This run uses the ASAP7 PDK with modified .lib files. The gates' delay, capacitance and power values were changed, so the results differ from those of the original ASAP7. The other PDK files (.lef, .gds, wire RC) are unchanged.

<file path="config.mk">
export PLATFORM = asap7
export DESIGN_NAME = pwm_duty_ramp_flat
export DESIGN_NICKNAME = d
export VERILOG_FILES = /design/src/rtl/pwm_duty_ramp_if.sv /design/src/rtl/pwm_duty_ramp.sv /design/src/flat_wrapper.sv
export SDC_FILE = /design/constraint.sdc
export NUM_CORES = 1
export LEC_CHECK = 0
export BC_NLDM_LIB_FILES = /design/modified/asap7sc7p5t_AO_RVT_FF_nldm_211120.lib /design/modified/asap7sc7p5t_INVBUF_RVT_FF_nldm_220122.lib /design/modified/asap7sc7p5t_OA_RVT_FF_nldm_211120.lib /design/modified/asap7sc7p5t_SIMPLE_RVT_FF_nldm_211120.lib /design/modified/asap7sc7p5t_SEQ_RVT_FF_nldm_220123.lib
export BUFFER_PORTS_ARGS = -buffer_cell BUFx2_ASAP7_75t_R
export CAP_MARGIN = 15
export CORE_ASPECT_RATIO = 0.9
export CORE_UTILIZATION = 50
export CORNER = BC
export DETAILED_ROUTE_END_ITERATION = 8
export PLACE_DENSITY_LB_ADDON = 0.3
export SLEW_MARGIN = 20
export SYNTH_ARGS = -nofsm -noshare
export SYNTH_HDL_FRONTEND = slang
export SYNTH_SLANG_ARGS = --single-unit
</file>
<file path="constraint.sdc">
# times in ps, capacitances in fF
create_clock -name clk -period 513 [get_ports clk]
set_input_delay 76.95 -clock clk [delete_from_list [all_inputs] [get_ports clk]]
set_output_delay 76.95 -clock clk [all_outputs]
set_load 5 [all_outputs]
</file>
<file path="src/rtl/pwm_duty_ramp_if.sv">
// Command/status bundle between a controller and the PWM duty ramp.
// The controller side (master) issues ramp commands and supplies the PWM
// period; the ramp (slave) returns the duty value for the PWM block plus
// status and the period boundary marker.
interface pwm_duty_ramp_if #(
  parameter int W  = 16,
  parameter int DW = 8
);
  logic [W-1:0]  period;
  logic          start;
  logic [W-1:0]  target;
  logic [W-1:0]  step;
  logic [DW-1:0] dwell;
  logic [W-1:0]  duty_cycle;
  logic          busy;
  logic          done;
  logic          period_tick;

  modport master (
    output period, start, target, step, dwell,
    input  duty_cycle, busy, done, period_tick
  );

  modport slave (
    input  period, start, target, step, dwell,
    output duty_cycle, busy, done, period_tick
  );
endinterface

</file>
<file path="src/rtl/pwm_duty_ramp.sv">
// Duty-cycle ramp generator feeding a PWM block. A free-running period
// counter mirrors the PWM counter so that every duty change is applied on
// a whole-period boundary: the new value becomes visible in cycle 0 of the
// following period. A command strobe captures target/step/dwell; the ramp
// then moves duty by step every dwell+1 periods until it lands on target.
module pwm_duty_ramp #(
  parameter int W  = 16,
  parameter int DW = 8
) (
  input  logic           clk,
  input  logic           rst,
  pwm_duty_ramp_if.slave bus
);

  typedef enum logic [1:0] {
    IDLE = 2'd0,
    RAMP = 2'd1,
    DONE = 2'd2
  } state_t;

  state_t        state, state_n;
  logic [W-1:0]  cnt;
  logic [W-1:0]  duty, duty_n;
  logic [W-1:0]  tgt, tgt_n;
  logic [W-1:0]  stp, stp_n;
  logic [DW-1:0] dw, dw_n;
  logic [DW-1:0] dwell_cnt, dwell_cnt_n;

  logic          wrap;
  logic          tick;
  logic [W-1:0]  target_clamped;
  logic [W-1:0]  gap;

  // A period of 0 or 1 collapses the counter to a single state that is
  // always the last one. The >= test lets the counter recover at once when
  // the period is shortened below the current count.
  assign wrap = (bus.period <= W'(1)) || (cnt >= bus.period - W'(1));

  // Held low during reset so no boundary is reported while clearing.
  assign tick = wrap & ~rst;

  // A duty above the period would mean "always high"; clamp at capture.
  assign target_clamped = (bus.target > bus.period) ? bus.period : bus.target;

  // Unsigned distance to the target, used to decide the final snap.
  assign gap = (duty < tgt) ? (tgt - duty) : (duty - tgt);

  // Period counter running in lockstep with the PWM counter.
  always_ff @(posedge clk) begin
    // NOTE: state is updated with non-blocking assignments so every
    // register samples pre-edge values regardless of statement order.
    if (rst) begin
      cnt <= '0;
    end else if (wrap) begin
      cnt <= '0;
    end else begin
      cnt <= cnt + W'(1);
    end
  end

  // Ramp state and command registers.
  always_ff @(posedge clk) begin
    if (rst) begin
      state     <= IDLE;
      duty      <= '0;
      tgt       <= '0;
      stp       <= '0;
      dw        <= '0;
      dwell_cnt <= '0;
    end else begin
      state     <= state_n;
      duty      <= duty_n;
      tgt       <= tgt_n;
      stp       <= stp_n;
      dw        <= dw_n;
      dwell_cnt <= dwell_cnt_n;
    end
  end

  // Next-state logic: command capture first, then the per-period update.
  always_comb begin
    // NOTE: every output of this block gets a hold value up front, so no
    // path through the branches below can leave one unassigned (no latch).
    state_n     = state;
    duty_n      = duty;
    tgt_n       = tgt;
    stp_n       = stp;
    dw_n        = dw;
    dwell_cnt_n = dwell_cnt;

    if (bus.start) begin
      // A new command wins over any update due this cycle; duty is kept so
      // a retarget continues smoothly from wherever the ramp currently is.
      tgt_n       = target_clamped;
      stp_n       = bus.step;
      dw_n        = bus.dwell;
      dwell_cnt_n = '0;
      state_n     = RAMP;
    end else begin
      unique case (state)
        IDLE: begin
          state_n = IDLE;
        end

        RAMP: begin
          if (tick) begin
            if (dwell_cnt == dw) begin
              dwell_cnt_n = '0;
              if ((stp == '0) || (gap <= stp)) begin
                // Final snap: also covers step=0 (jump) and the case where
                // a full step would overshoot or wrap below zero.
                duty_n  = tgt;
                state_n = DONE;
              end else if (duty < tgt) begin
                duty_n = duty + stp;
              end else begin
                duty_n = duty - stp;
              end
            end else begin
              dwell_cnt_n = dwell_cnt + DW'(1);
            end
          end
        end

        DONE: begin
          state_n = IDLE;
        end

        default: begin
          state_n = IDLE;
        end
      endcase
    end
  end

  assign bus.duty_cycle  = duty;
  assign bus.busy        = (state == RAMP);
  assign bus.done        = (state == DONE);
  assign bus.period_tick = tick;

endmodule

</file>
<file path="src/flat_wrapper.sv">
// flat-port wrapper written by rule: the top's interface ports become plain ports
module pwm_duty_ramp_flat 
#(
  parameter int W  = 16,
  parameter int DW = 8
)
  (clk, rst, bus_period, bus_start, bus_target, bus_step, bus_dwell, bus_duty_cycle, bus_busy, bus_done, bus_period_tick);
  pwm_duty_ramp_if #(.W(W), .DW(DW)) bus_i ();
  input  logic clk;
  input  logic rst;
  input wire logic [$bits(bus_i.period)-1:0] bus_period;
  input wire logic [$bits(bus_i.start)-1:0] bus_start;
  input wire logic [$bits(bus_i.target)-1:0] bus_target;
  input wire logic [$bits(bus_i.step)-1:0] bus_step;
  input wire logic [$bits(bus_i.dwell)-1:0] bus_dwell;
  output wire logic [$bits(bus_i.duty_cycle)-1:0] bus_duty_cycle;
  output wire logic [$bits(bus_i.busy)-1:0] bus_busy;
  output wire logic [$bits(bus_i.done)-1:0] bus_done;
  output wire logic [$bits(bus_i.period_tick)-1:0] bus_period_tick;
  assign bus_i.period = bus_period;
  assign bus_i.start = bus_start;
  assign bus_i.target = bus_target;
  assign bus_i.step = bus_step;
  assign bus_i.dwell = bus_dwell;
  assign bus_duty_cycle = bus_i.duty_cycle;
  assign bus_busy = bus_i.busy;
  assign bus_done = bus_i.done;
  assign bus_period_tick = bus_i.period_tick;
  pwm_duty_ramp #(.W(W), .DW(DW)) u_core (.clk(clk), .rst(rst), .bus(bus_i));
endmodule
</file>
<file path="asap7_excerpts/config.mk">
# Some lines of asap7/config.mk
# The design's config.mk overrides what is set with ?=.
export DONT_USE_CELLS          = *x1p*_ASAP7* *xp*_ASAP7*
export DONT_USE_CELLS          += SDF* ICG*
export IO_PLACER_H             ?= M4
export IO_PLACER_V             ?= M5
export PLACE_DENSITY ?= 0.60
export MIN_ROUTING_LAYER       ?= M2
export MIN_CLK_ROUTING_LAYER   ?= M4
export MAX_ROUTING_LAYER       ?= M7
</file>
<file path="asap7_excerpts/tech.lef">
# Some lines of asap7/lef/asap7_tech_1x_201209.lef
LAYER M1
  TYPE ROUTING ;
  DIRECTION VERTICAL ;
  PITCH 0.036 ;
  WIDTH 0.018 ;
END M1
LAYER M2
  TYPE ROUTING ;
  DIRECTION HORIZONTAL ;
  WIDTH 0.018 ;
  PITCH 0.045 0.036 ;
END M2
LAYER M3
  TYPE ROUTING ;
  DIRECTION VERTICAL ;
  PITCH 0.036 ;
  WIDTH 0.018 ;
END M3
LAYER M4
  TYPE ROUTING ;
  DIRECTION HORIZONTAL ;
  PITCH 0.048 ;
  WIDTH 0.024 ;
END M4
LAYER M5
  TYPE ROUTING ;
  DIRECTION VERTICAL ;
  PITCH 0.048 ;
  WIDTH 0.024 ;
END M5
LAYER M6
  TYPE ROUTING ;
  DIRECTION HORIZONTAL ;
  PITCH 0.064 ;
  WIDTH 0.032 ;
END M6
LAYER M7
  TYPE ROUTING ;
  DIRECTION VERTICAL ;
  PITCH 0.064 ;
  WIDTH 0.032 ;
  TYPE ROUTING ;
  DIRECTION VERTICAL ;
END M7
# Some lines of asap7/lef/asap7sc7p5t_28_R_1x_220121a.lef
SITE asap7sc7p5t
  CLASS CORE ;
  SIZE 0.054 BY 0.270 ;
END asap7sc7p5t
</file>
<file path="asap7_excerpts/setRC.tcl">
# Some lines of asap7/setRC.tcl
# kohm/um and fF/um, for estimates until the routed wires are extracted.
set_layer_rc -layer M2 -resistance 4.62311E-02 -capacitance 1.84542E-01
set_layer_rc -layer M3 -resistance 3.63251E-02 -capacitance 1.53955E-01
set_layer_rc -layer M4 -resistance 2.03083E-02 -capacitance 1.89434E-01
set_layer_rc -layer M5 -resistance 1.93005E-02 -capacitance 1.71593E-01
set_layer_rc -layer M6 -resistance 1.18619E-02 -capacitance 1.76146E-01
set_layer_rc -layer M7 -resistance 1.25311E-02 -capacitance 1.47030E-01
set_wire_rc -signal -resistance 3.23151E-02 -capacitance 1.73323E-01
set_wire_rc -clock -resistance 5.13971E-02 -capacitance 1.44549E-01
</file>
<file path="asap7_excerpts/modified/cells.lib">
/* Modified .lib (not the original ASAP7 values) */
/* Excerpt of the modified library that the flow read. It holds, for a selection of cell families,
   the type with the most total area after synthesis. It also covers part of the worst setup path
   after synthesis. Some of that path's arcs have their delay table, with only the index points near
   the path's slews and loads. Of an arc's conditions, only those that set its delay on the path are
   kept. Further tables are examples, with their first few index points only. All files have the
   units and conditions of the first. Everything else is left out. */
/* /design/modified/asap7sc7p5t_AO_RVT_FF_nldm_211120.lib (modified) */
library (asap7sc7p5t_AO_RVT_FF_nldm_211120) {
  delay_model : table_lookup;
  capacitive_load_unit (1,ff);
  leakage_power_unit : "1pW";
  time_unit : "1ps";
  voltage_unit : "1V";
  input_threshold_pct_fall : 50;
  input_threshold_pct_rise : 50;
  nom_voltage : 0.77;
  output_threshold_pct_fall : 50;
  output_threshold_pct_rise : 50;
  slew_lower_threshold_pct_fall : 10;
  slew_lower_threshold_pct_rise : 10;
  slew_upper_threshold_pct_fall : 90;
  slew_upper_threshold_pct_rise : 90;
  lu_table_template (delay_template_7x7_x1) {
    variable_1 : input_net_transition;
    variable_2 : total_output_net_capacitance;
  }
  cell (AO21x1_ASAP7_75t_R) {
    area : 0.08748;
    leakage_power () {
      value : 36.9068;
    }
    pin (Y) {
      direction : output;
      function : "(A1 * A2) + (B)";
      max_capacitance : 46.08;
    }
    pin (A1) {
      direction : input;
      capacitance : 0.589008;
    }
    pin (A2) {
      direction : input;
      capacitance : 0.602464;
    }
    pin (B) {
      direction : input;
      capacitance : 0.60274;
    }
  }
  cell (AO22x1_ASAP7_75t_R) {
    area : 0.13122;
    pin (Y) {
      direction : output;
      function : "(A1 * A2) + (B1 * B2)";
      max_capacitance : 46.08;
      timing () {
        related_pin : "A2";
        timing_sense : positive_unate;
        timing_type : combinational;
        when : "(A1 * !B1 * B2)";
        cell_fall (delay_template_7x7_x1) {
          index_1 ("20, 40");
          index_2 ("0.72, 1.44");
          values ( \
            "26.231, 29.1648", \
            "30.6071, 33.6418" \
          );
        }
      }
    }
    pin (A1) {
      direction : input;
      capacitance : 0.394365;
    }
    pin (A2) {
      direction : input;
      capacitance : 0.428538;
    }
    pin (B1) {
      direction : input;
      capacitance : 0.417512;
    }
    pin (B2) {
      direction : input;
      capacitance : 0.442823;
    }
  }
}
/* /design/modified/asap7sc7p5t_INVBUF_RVT_FF_nldm_220122.lib (modified) */
library (asap7sc7p5t_INVBUF_RVT_FF_nldm_211120) {
  lu_table_template (delay_template_7x7_x1) {
    variable_1 : input_net_transition;
    variable_2 : total_output_net_capacitance;
  }
  cell (BUFx2_ASAP7_75t_R) {
    area : 0.0729;
    leakage_power () {
      value : 73.062;
    }
    pin (Y) {
      direction : output;
      function : "A";
      max_capacitance : 92.16;
      timing () {
        related_pin : "A";
        timing_sense : positive_unate;
        timing_type : combinational;
        cell_rise (delay_template_7x7_x1) {
          index_1 ("5, 10, 20, 40");
          index_2 ("2.88, 5.76, 11.52, 23.04");
          values ( \
            "13.6312, 17.3222, 24.3062, 38.0356", \
            "15.0137, 18.7069, 25.6897, 39.4153", \
            "17.4602, 21.1441, 28.1258, 41.8612", \
            "20.8656, 24.5616, 31.61, 45.3514" \
          );
        }
      }
    }
    pin (A) {
      direction : input;
      capacitance : 0.496256;
    }
  }
  cell (INVx1_ASAP7_75t_R) {
    area : 0.04374;
    leakage_power () {
      value : 16.9604;
    }
    pin (Y) {
      direction : output;
      function : "!A";
      max_capacitance : 46.08;
      timing () {
        related_pin : "A";
        timing_sense : negative_unate;
        timing_type : combinational;
        cell_fall (delay_template_7x7_x1) {
          index_1 ("10, 20, 40, 80");
          index_2 ("0.72, 1.44, 2.88, 5.76, 11.52, 23.04");
          values ( \
            "5.67401, 7.61924, 10.9149, 17.2556, 30.0055, 55.5037", \
            "7.14374, 9.75379, 13.7845, 20.3992, 33.058, 58.5944", \
            "8.97698, 12.496, 17.9465, 26.1599, 39.2706, 64.7729", \
            "11.1419, 15.864, 23.0602, 34.2018, 50.9136, 76.912" \
          );
        }
      }
    }
    pin (A) {
      direction : input;
      capacitance : 0.45809;
    }
  }
}
/* /design/modified/asap7sc7p5t_OA_RVT_FF_nldm_211120.lib (modified) */
library (asap7sc7p5t_OA_RVT_FF_nldm_211120) {
  lu_table_template (delay_template_7x7_x1) {
    variable_1 : input_net_transition;
    variable_2 : total_output_net_capacitance;
  }
  cell (OA211x2_ASAP7_75t_R) {
    area : 0.11664;
    leakage_power () {
      value : 109.87;
    }
    pin (Y) {
      direction : output;
      function : "(A1 * B * C) + (A2 * B * C)";
      max_capacitance : 92.16;
    }
    pin (A1) {
      direction : input;
      capacitance : 0.459991;
    }
    pin (A2) {
      direction : input;
      capacitance : 0.484856;
    }
    pin (B) {
      direction : input;
      capacitance : 0.371464;
    }
    pin (C) {
      direction : input;
      capacitance : 0.380172;
    }
  }
  cell (OA31x2_ASAP7_75t_R) {
    area : 0.2187;
    pin (Y) {
      direction : output;
      function : "(A1 * B1) + (A2 * B1) + (A3 * B1)";
      max_capacitance : 92.16;
      timing () {
        related_pin : "A3";
        timing_sense : positive_unate;
        timing_type : combinational;
        cell_rise (delay_template_7x7_x1) {
          index_1 ("5, 10");
          index_2 ("1.44, 2.88");
          values ( \
            "18.5953, 21.3836", \
            "19.8358, 22.5665" \
          );
        }
      }
    }
    pin (A1) {
      direction : input;
      capacitance : 0.83033;
    }
    pin (A2) {
      direction : input;
      capacitance : 0.833991;
    }
    pin (A3) {
      direction : input;
      capacitance : 0.984886;
    }
    pin (B1) {
      direction : input;
      capacitance : 0.472739;
    }
  }
}
/* /design/modified/asap7sc7p5t_SIMPLE_RVT_FF_nldm_211120.lib (modified) */
library (asap7sc7p5t_SIMPLE_RVT_FF_nldm_250407) {
  lu_table_template (delay_template_7x7) {
    variable_1 : input_net_transition;
    variable_2 : total_output_net_capacitance;
  }
  power_lut_template (power_template_7x7) {
    variable_1 : input_transition_time;
    variable_2 : total_output_net_capacitance;
  }
  cell (AND3x1_ASAP7_75t_R) {
    area : 0.08748;
    cell_leakage_power : 50.2962;
    leakage_power () {
      value : 50.2962;
    }
    pin (Y) {
      direction : output;
      function : "(A * B * C)";
      max_capacitance : 46.08;
    }
    pin (A) {
      direction : input;
      capacitance : 0.483458;
    }
    pin (B) {
      direction : input;
      capacitance : 0.453211;
    }
    pin (C) {
      direction : input;
      capacitance : 0.477609;
    }
  }
  cell (AND5x1_ASAP7_75t_R) {
    area : 0.11664;
    pin (Y) {
      direction : output;
      function : "(A * B * C * D * E)";
      max_capacitance : 368.64;
      timing () {
        related_pin : "D";
        timing_sense : positive_unate;
        timing_type : combinational;
        cell_fall (delay_template_7x7) {
          index_1 ("5, 10, 20");
          index_2 ("5.76, 11.52");
          values ( \
            "23.9896, 35.4109", \
            "25.4322, 36.8605", \
            "28.2898, 39.7093" \
          );
        }
      }
    }
    pin (A) {
      direction : input;
      capacitance : 0.418678;
    }
    pin (B) {
      direction : input;
      capacitance : 0.385569;
    }
    pin (C) {
      direction : input;
      capacitance : 0.384523;
    }
    pin (D) {
      direction : input;
      capacitance : 0.384285;
    }
    pin (E) {
      direction : input;
      capacitance : 0.4147;
    }
  }
  cell (FAx1_ASAP7_75t_R) {
    area : 0.20412;
    pin (CON) {
      direction : output;
      function : "(!A * !B) + (!A * !CI) + (!B * !CI)";
      max_capacitance : 46.08;
      timing () {
        related_pin : "A";
        timing_sense : negative_unate;
        timing_type : combinational;
        when : "(B * !CI)";
        cell_rise (delay_template_7x7) {
          index_1 ("20, 40, 80");
          index_2 ("1.44, 2.88");
          values ( \
            "27.3045, 36.7769", \
            "32.7516, 42.8041", \
            "40.6714, 52.4832" \
          );
        }
      }
    }
    pin (SN) {
      direction : output;
      function : "(A * B * !CI) + (A * !B * CI) + (!A * B * CI) + (!A * !B * !CI)";
      max_capacitance : 46.08;
    }
    pin (A) {
      direction : input;
      capacitance : 1.38943;
    }
    pin (B) {
      direction : input;
      capacitance : 1.52455;
    }
    pin (CI) {
      direction : input;
      capacitance : 1.12288;
    }
  }
  cell (MAJx2_ASAP7_75t_R) {
    area : 0.13122;
    cell_leakage_power : 84.7251;
    leakage_power () {
      value : 84.7251;
    }
    pin (Y) {
      direction : output;
      function : "(A * B) + (A * C) + (B * C)";
      max_capacitance : 92.16;
    }
    pin (A) {
      direction : input;
      capacitance : 0.448861;
    }
    pin (B) {
      direction : input;
      capacitance : 0.850476;
    }
    pin (C) {
      direction : input;
      capacitance : 0.732401;
    }
  }
  cell (NAND2x1_ASAP7_75t_R) {
    area : 0.08748;
    cell_leakage_power : 65.7205;
    leakage_power () {
      value : 65.7205;
    }
    pin (Y) {
      direction : output;
      function : "(!A) + (!B)";
      max_capacitance : 46.08;
      timing () {
        related_pin : "A";
        timing_sense : negative_unate;
        timing_type : combinational;
        cell_rise (delay_template_7x7) {
          index_1 ("5, 10");
          index_2 ("0.72, 1.44, 2.88");
          values ( \
            "9.07328, 11.4159, 15.9697", \
            "10.991, 13.3476, 17.9324" \
          );
        }
      }
      internal_power () {
        related_pin : "B";
        rise_power (power_template_7x7) {
          index_1 ("5, 10, 20");
          index_2 ("0.72, 1.44");
          values ( \
            "0.256402, 0.28033", \
            "0.233854, 0.254614", \
            "0.225882, 0.238302" \
          );
        }
      }
    }
    pin (A) {
      direction : input;
      capacitance : 0.960292;
    }
    pin (B) {
      direction : input;
      capacitance : 0.961689;
    }
  }
  cell (NOR2x1_ASAP7_75t_R) {
    area : 0.08748;
    cell_leakage_power : 39.4507;
    leakage_power () {
      value : 39.4507;
    }
    pin (Y) {
      direction : output;
      function : "(!A * !B)";
      max_capacitance : 46.08;
      timing () {
        related_pin : "A";
        timing_sense : negative_unate;
        timing_type : combinational;
        cell_rise (delay_template_7x7) {
          index_1 ("5, 10");
          index_2 ("0.72, 1.44, 2.88");
          values ( \
            "8.3746, 10.7062, 15.2666", \
            "9.87886, 12.2849, 16.8681" \
          );
        }
      }
    }
    pin (A) {
      direction : input;
      capacitance : 0.773502;
    }
    pin (B) {
      direction : input;
      capacitance : 0.783975;
    }
  }
  cell (OR3x1_ASAP7_75t_R) {
    area : 0.08748;
    cell_leakage_power : 42.2279;
    leakage_power () {
      value : 42.2279;
    }
    pin (Y) {
      direction : output;
      function : "(A) + (B) + (C)";
      max_capacitance : 46.08;
    }
    pin (A) {
      direction : input;
      capacitance : 0.431439;
    }
    pin (B) {
      direction : input;
      capacitance : 0.404703;
    }
    pin (C) {
      direction : input;
      capacitance : 0.426537;
    }
  }
  cell (OR5x1_ASAP7_75t_R) {
    area : 0.11664;
    pin (Y) {
      direction : output;
      function : "(A) + (B) + (C) + (D) + (E)";
      max_capacitance : 46.08;
      timing () {
        related_pin : "D";
        timing_sense : positive_unate;
        timing_type : combinational;
        cell_fall (delay_template_7x7) {
          index_1 ("5, 10, 20");
          index_2 ("1.44, 2.88, 5.76");
          values ( \
            "37.2673, 42.8884, 52.147", \
            "38.2867, 43.8934, 53.1624", \
            "40.0887, 45.6923, 54.9629" \
          );
        }
      }
    }
    pin (A) {
      direction : input;
      capacitance : 0.374444;
    }
    pin (B) {
      direction : input;
      capacitance : 0.344835;
    }
    pin (C) {
      direction : input;
      capacitance : 0.343513;
    }
    pin (D) {
      direction : input;
      capacitance : 0.343781;
    }
    pin (E) {
      direction : input;
      capacitance : 0.370688;
    }
  }
  cell (XNOR2x2_ASAP7_75t_R) {
    area : 0.16038;
    cell_leakage_power : 97.25;
    leakage_power () {
      value : 97.25;
    }
    pin (Y) {
      direction : output;
      function : "(A * B) + (!A * !B)";
      max_capacitance : 92.16;
      internal_power () {
        related_pin : "B";
        rise_power (power_template_7x7) {
          index_1 ("5, 10");
          index_2 ("1.44, 2.88, 5.76");
          values ( \
            "1.96033, 1.99126, 2.01752", \
            "1.9416, 1.97069, 1.99855" \
          );
        }
      }
    }
    pin (A) {
      direction : input;
      capacitance : 0.790035;
    }
    pin (B) {
      direction : input;
      capacitance : 0.740468;
    }
  }
  cell (XOR2x2_ASAP7_75t_R) {
    area : 0.16038;
    pin (Y) {
      direction : output;
      function : "(A * !B) + (!A * B)";
      max_capacitance : 92.16;
      timing () {
        related_pin : "A";
        timing_sense : non_unate;
        timing_type : combinational;
        cell_rise (delay_template_7x7) {
          index_1 ("5, 10");
          index_2 ("1.44, 2.88");
          values ( \
            "24.8792, 27.6636", \
            "26.4595, 29.2484" \
          );
        }
      }
    }
    pin (A) {
      direction : input;
      capacitance : 0.726953;
    }
    pin (B) {
      direction : input;
      capacitance : 0.78967;
    }
  }
}
/* /design/modified/asap7sc7p5t_SEQ_RVT_FF_nldm_220123.lib (modified) */
library (asap7sc7p5t_SEQ_RVT_FF_nldm_220123) {
  lu_table_template (delay_template_7x7) {
    variable_1 : input_net_transition;
    variable_2 : total_output_net_capacitance;
  }
  power_lut_template (passive_power_template_7x1) {
    variable_1 : input_transition_time;
  }
  cell (DFFHQNx1_ASAP7_75t_R) {
    area : 0.2916;
    leakage_power () {
      value : 147.684;
    }
    pin (QN) {
      direction : output;
      function : "IQN";
      max_capacitance : 46.08;
      timing () {
        related_pin : "CLK";
        timing_sense : non_unate;
        timing_type : rising_edge;
        cell_rise (delay_template_7x7) {
          index_1 ("5, 10, 20");
          index_2 ("2.88, 5.76");
          values ( \
            "30.1984, 36.6711", \
            "31.2913, 37.7786", \
            "33.1362, 39.61" \
          );
        }
      }
    }
    pin (CLK) {
      direction : input;
      capacitance : 0.51157;
      internal_power () {
        when : "(!D * !QN)";
        fall_power (passive_power_template_7x1) {
          index_1 ("5, 10");
          values ( \
            "0.963518, 0.955741" \
          );
        }
      }
    }
    pin (D) {
      direction : input;
      capacitance : 0.608923;
    }
    ff (IQN,IQNN) {
      clocked_on : "CLK";
      next_state : "!D";
    }
  }
}
</file>
# results with the modified .lib
# Use of the excerpt's cells after synthesis
[synth_cells_by_type]
columns = ["lib_cell", "n", "area_um2"]
rows = [
  ["DFFHQNx1", 82, 23.911],
  ["XNOR2x2", 80, 12.830],
  ["NAND2x1", 119, 10.410],
  ["OA211x2", 70, 8.165],
  ["BUFx2", 85, 6.196],
  ["AND3x1", 61, 5.336],
  ["OR3x1", 54, 4.724],
  ["AO21x1", 47, 4.112],
  ["INVx1", 88, 3.849],
  ["XOR2x2", 23, 3.689],
  ["OA31x2", 14, 3.062],
  ["MAJx2", 22, 2.887],
  ["NOR2x1", 30, 2.624],
  ["AO22x1", 17, 2.231],
  ["AND5x1", 11, 1.283],
  ["OR5x1", 9, 1.050],
  ["FAx1", 3, 0.612],
  ["other types (35)", 379, 46.175],
  ["total", 1194, 143.146],
]

# Cell delays on the worst setup path before layout
# No wires, ideal clock.
[synth_path_start]
kind = "register to register"
launch_clock_arrival_ps = 0.0
[synth_path_arcs]
columns = ["lib_cell", "pins", "edges", "input_transition_ps", "fanout", "output_load_fF", "cell_delay_ps", "out_arrival_ps"]
rows = [
  ["DFFHQNx1", "CLK->QN", "rise->rise", 0.0, 7, 5.07, 34.0, 34.0],
  ["INVx1", "A->Y", "rise->fall", 27.1, 6, 9.34, 30.4, 64.4],
  ["FAx1", "A->CON", "fall->rise", 47.0, 5, 2.67, 43.0, 107.4],
  ["INVx1", "A->Y", "rise->fall", 62.8, 2, 0.95, 11.5, 118.9],
  ["AO221x1", "B1->Y", "fall->fall", 15.6, 3, 1.38, 30.1, 149.1],
  ["AND3x1", "A->Y", "fall->fall", 16.0, 4, 2.72, 15.6, 164.7],
  ["OAI21x1", "A1->Y", "fall->rise", 13.2, 4, 1.88, 13.3, 178.0],
  ["BUFx2", "A->Y", "rise->rise", 19.0, 10, 6.87, 22.2, 200.2],
  ["BUFx2", "A->Y", "rise->rise", 21.0, 10, 5.87, 21.5, 221.6],
  ["AND3x1", "C->Y", "rise->rise", 18.5, 1, 0.74, 16.1, 237.7],
  ["XNOR2x2", "B->Y", "rise->rise", 8.2, 1, 1.52, 22.6, 260.3],
  ["FAx1", "B->CON", "rise->fall", 9.8, 3, 1.59, 21.7, 282.0],
  ["AO22x1", "A2->Y", "fall->fall", 39.9, 3, 1.33, 33.2, 315.2],
  ["AND5x1", "D->Y", "fall->fall", 14.5, 1, 0.34, 16.0, 331.1],
  ["OR5x1", "D->Y", "fall->fall", 4.4, 2, 1.63, 37.9, 369.0],
  ["OA221x2", "C->Y", "fall->fall", 17.7, 2, 1.21, 21.6, 390.6],
  ["OR2x2", "A->Y", "fall->fall", 9.6, 2, 1.25, 18.9, 409.6],
  ["XOR2x2", "A->Y", "fall->rise", 8.3, 1, 0.43, 24.0, 433.5],
  ["AND2x2", "B->Y", "rise->rise", 6.5, 1, 0.98, 12.1, 445.6],
  ["OA31x2", "A3->Y", "rise->rise", 6.1, 1, 0.61, 17.3, 462.9],
]
[synth_capture]
arrival_ps = 462.9
required_time_ps = 502.2
setup_slack_ps = 39.4

# results with the modified .lib
==> impl_metrics.json <==
{
  "outcome": "completed",
  "worstReg2RegEnd": "u_core.bus.duty_cycle[13]",
  "grt_pass1_wl_um": 4997,
  "slew_headroom_pct": 50.70,
  "die_h_um": 18.05,
  "detail_route.first_pass.iterations": 4,
  "start_kind": "register",
  "hold_ws_ps": 36.70,
  "design_area_sq_um": 149.1,
  "drc": 0,
  "ir_drop_v": 0.001912,
  "fin_crit_sh_pct": 93.44,
  "fillers": 1498,
  "ys_seq_area_share_pct": 16.70,
  "rows": 59,
  "yosys.cell_types.count": 52,
  "fin_setup_tns_ps": 0,
  "start_util_pct": 50.58,
  "rr_startpoint": "u_core.tgt[0]",
  "tritoncts": "built",
  "clock_skew_ps": 3.572,
  "clock_latency_ps": 44,
  "routed-via-count": 11290,
  "min_from": "u_core.cnt[2]",
  "setup_viol_count_final": 0,
  "drt_iter0_markers": 332,
  "critical_path.slowest_cell": "FAx1",
  "grt_overflow": 0,
  "cp_top_family": "compound AO/OA/AOI/OAI gates",
  "cts_resized": 0,
  "worstPathRequired_ps": 550,
  "htree_levels": 3,
  "drive_gt1_share_pct": 42.47,
  "finalCriticalPeriod_ps": 479.3,
  "antenna_cells": 0,
  "max_stage_delay_ps": 38,
  "io_buffer_count": 77,
  "critPathBufInv": 4,
  "min_to": "u_core.cnt[2]",
  "root_buffer": "BUFx4",
  "grt_max_degree": 65,
  "maxSlewViolCount": 0,
  "hpwl_um": 2542,
  "rsz0062_at_grt": "false",
  "drv_cap": 0,
  "syn2layout_area_growth_pct": 4.146,
  "io_pins": 78,
  "worstHoldPathType": "register to register",
  "path_class": "register to register",
  "syn_inst": 1194,
  "place_congestion": 0.6107,
  "die_w_um": 19.84,
  "ff2ff_path_depth": 18,
  "syn_area_sq_um": 143.1,
  "fp.dieArea_sq_um": 358.1,
  "p_leak_nw": 78.18,
  "synth-main-ff-cell": "DFFHQNx1",
  "power_density_nw_per_um2": 6653,
  "rrSetupSlack_ps": 34,
  "worst_pin_slew_ps": 157.8,
  "cts_buffers": 9,
  "end_kind": "register",
  "layout.nets": 1265,
  "clock-sinks": 82,
  "synth_warnings": 1,
  "grt_pass1_vias": 9808,
  "wl_per_cell_um": 2.444,
  "core_area_sq_um": 283.0,
  "worstPathCellList": "INVx1 -> NAND2x1 -> FAx1 -> INVx1 -> AO221x1 -> AND3x1 -> OA21x2 -> BUFx3 -> OA211x2 -> OR3x1 -> AO21x1 -> OA21x2 -> AND5x1 -> AO32x1 -> AOI21x1 -> BUFx3 -> NAND2x2 -> OA211x2",
  "cp.arrival_ps": 516,
  "max_freq_ghz": 2.086,
  "ant_nets": 0,
  "vias_per_cell": 8.517,
  "syn-num-nets": 1256,
  "ys_ff_latch": 82,
  "final_hold_viol_count": 0,
  "total_power_w": 0.0009918,
  "routed_wl_um": 3241,
  "synthArstFlopShare_pct": 0,
  "dpl_cell_area_sq_um": 145.7,
  "cts_buffer_depth": 2,
  "synth.avg_cell_area_sq_um": 0.1199,
  "min_path_cells": 2,
  "clk_pin_slew_worst_paths_ps": 20,
  "cp_max_fo": 19,
  "globalRouteTotalUtil_pct": 10.77
}
## layer usage
layer	wire length, um	global-route usage, %
M7	0	0
M6	0	0
M5	54	1.742
M4	382	2.411
M3	1492	20.68
M2	1311	27.54
## synthesized netlist by cell type (22+ instances only)
cell | n | area (sq um)
MAJx2 | 22 | 2.887
DFFHQNx1 | 82 | 23.91
OA211x2 | 70 | 8.165
XNOR2x2 | 80 | 12.83
INVx1 | 88 | 3.849
NAND2x1 | 119 | 10.41
AND3x1 | 61 | 5.336
OR2x2 | 31 | 2.712
XOR2x2 | 23 | 3.689
AND2x2 | 60 | 5.249
AO21x1 | 47 | 4.112
OA21x2 | 49 | 5.001
BUFx2 | 85 | 6.197
OR3x1 | 54 | 4.724
NOR2x1 | 30 | 2.624
OR4x1 | 27 | 2.756
## area by class of cell
class	instances	area [sq um]	area share, %
sequential	82	23.91	16.04
timing repair buffer	97	7.421	4.978
clock inverter	7	1.895	1.271
inverter	98	4.520	3.032
clock buffer	9	0.9185	0.6161
tap	118	3.441	2.308
multi-input combinational	915	107.0	71.75
## tightest hold or removal path: cells and delay by family, from the launching register on
family | cells | cell delay (ps)
compound gates | 1 | 6
simple gates | 1 | 10
flops | 1 | 30
## registers in the layout, summed over array words and instances (netlist names)
| name | cells |
|---|---|
| u_core.bus.duty_cycle | 16 |
| u_core.cnt | 16 |
| u_core.stp | 16 |
| u_core.tgt | 16 |
| u_core.dw | 8 |
| u_core.dwell_cnt | 8 |
| u_core.state | 2 |
## stage by stage
step / cells / util, % / setup WS (ps)
floorplan: 1194 / - / 39.38
global placement: 1304 / 51.48 / 27.66
detailed placement: 1304 / 51.48 / 19.53
CTS: 1320 / 52.47 / 19.57
global route: 1326 / 52.68 / 24.02
finish: 1326 / 52.68 / 33.67
## how the worst max path moves through the flow
stage                                   startpoint                         to  slack, ps  cells after the start
after detailed placement             u_core.tgt[0]   u_core.bus.duty_cycle[2]         20                     18
after CTS                            u_core.tgt[0]   u_core.bus.duty_cycle[2]         20                     18
final                                u_core.tgt[0]  u_core.bus.duty_cycle[13]         34                     18
after floorplan           u_core.bus.duty_cycle[1]   u_core.bus.duty_cycle[8]         39                     19
after global routing                 u_core.tgt[0]  u_core.bus.duty_cycle[13]         24                     18
after global placement               u_core.tgt[0]   u_core.bus.duty_cycle[2]         28                     18
## placed cells by master (no fill, tap or decap), types with 21 or more instances in the layout
cell type    n
AND2x2      60
XNOR2x2     80
AND3x1      61
OR2x2       31
DFFHQNx1    82
MAJx2       22
OA21x2      49
OR3x1       54
OA211x2     70
XOR2x2      23
INVx1       88
AO21x1      47
AOI211x1    21
NAND2x1    119
OR4x1       27
NOR2x1      30
BUFx2       77
## logic make-up after synthesis
logic type,Yosys count,synth area share (%)
AO/OA/AOI/OAI,349,32.17
buffers and inverters,197,8.566
AND/OR/NAND/NOR,433,27.97
flip-flops,82,16.70
adder cells (fa/ha/maj),25,2.444
XOR/XNOR,108,12.15
## power breakdown
part           switching [W]  total, W  internal, W
sequential         0.0000197  0.000350     0.000330
clock               0.000103  0.000193    0.0000902
combinational       0.000170  0.000449     0.000279
total               0.000292  0.000992     0.000700
## what timing repair did
item                                    CTS  global route
setup buffers                             0             6
endpoints found under the hold margin     0             0
endpoints found under the setup margin    0             2
hold buffers                              0             0
Note: power is estimated with default switching activity, not from simulation.
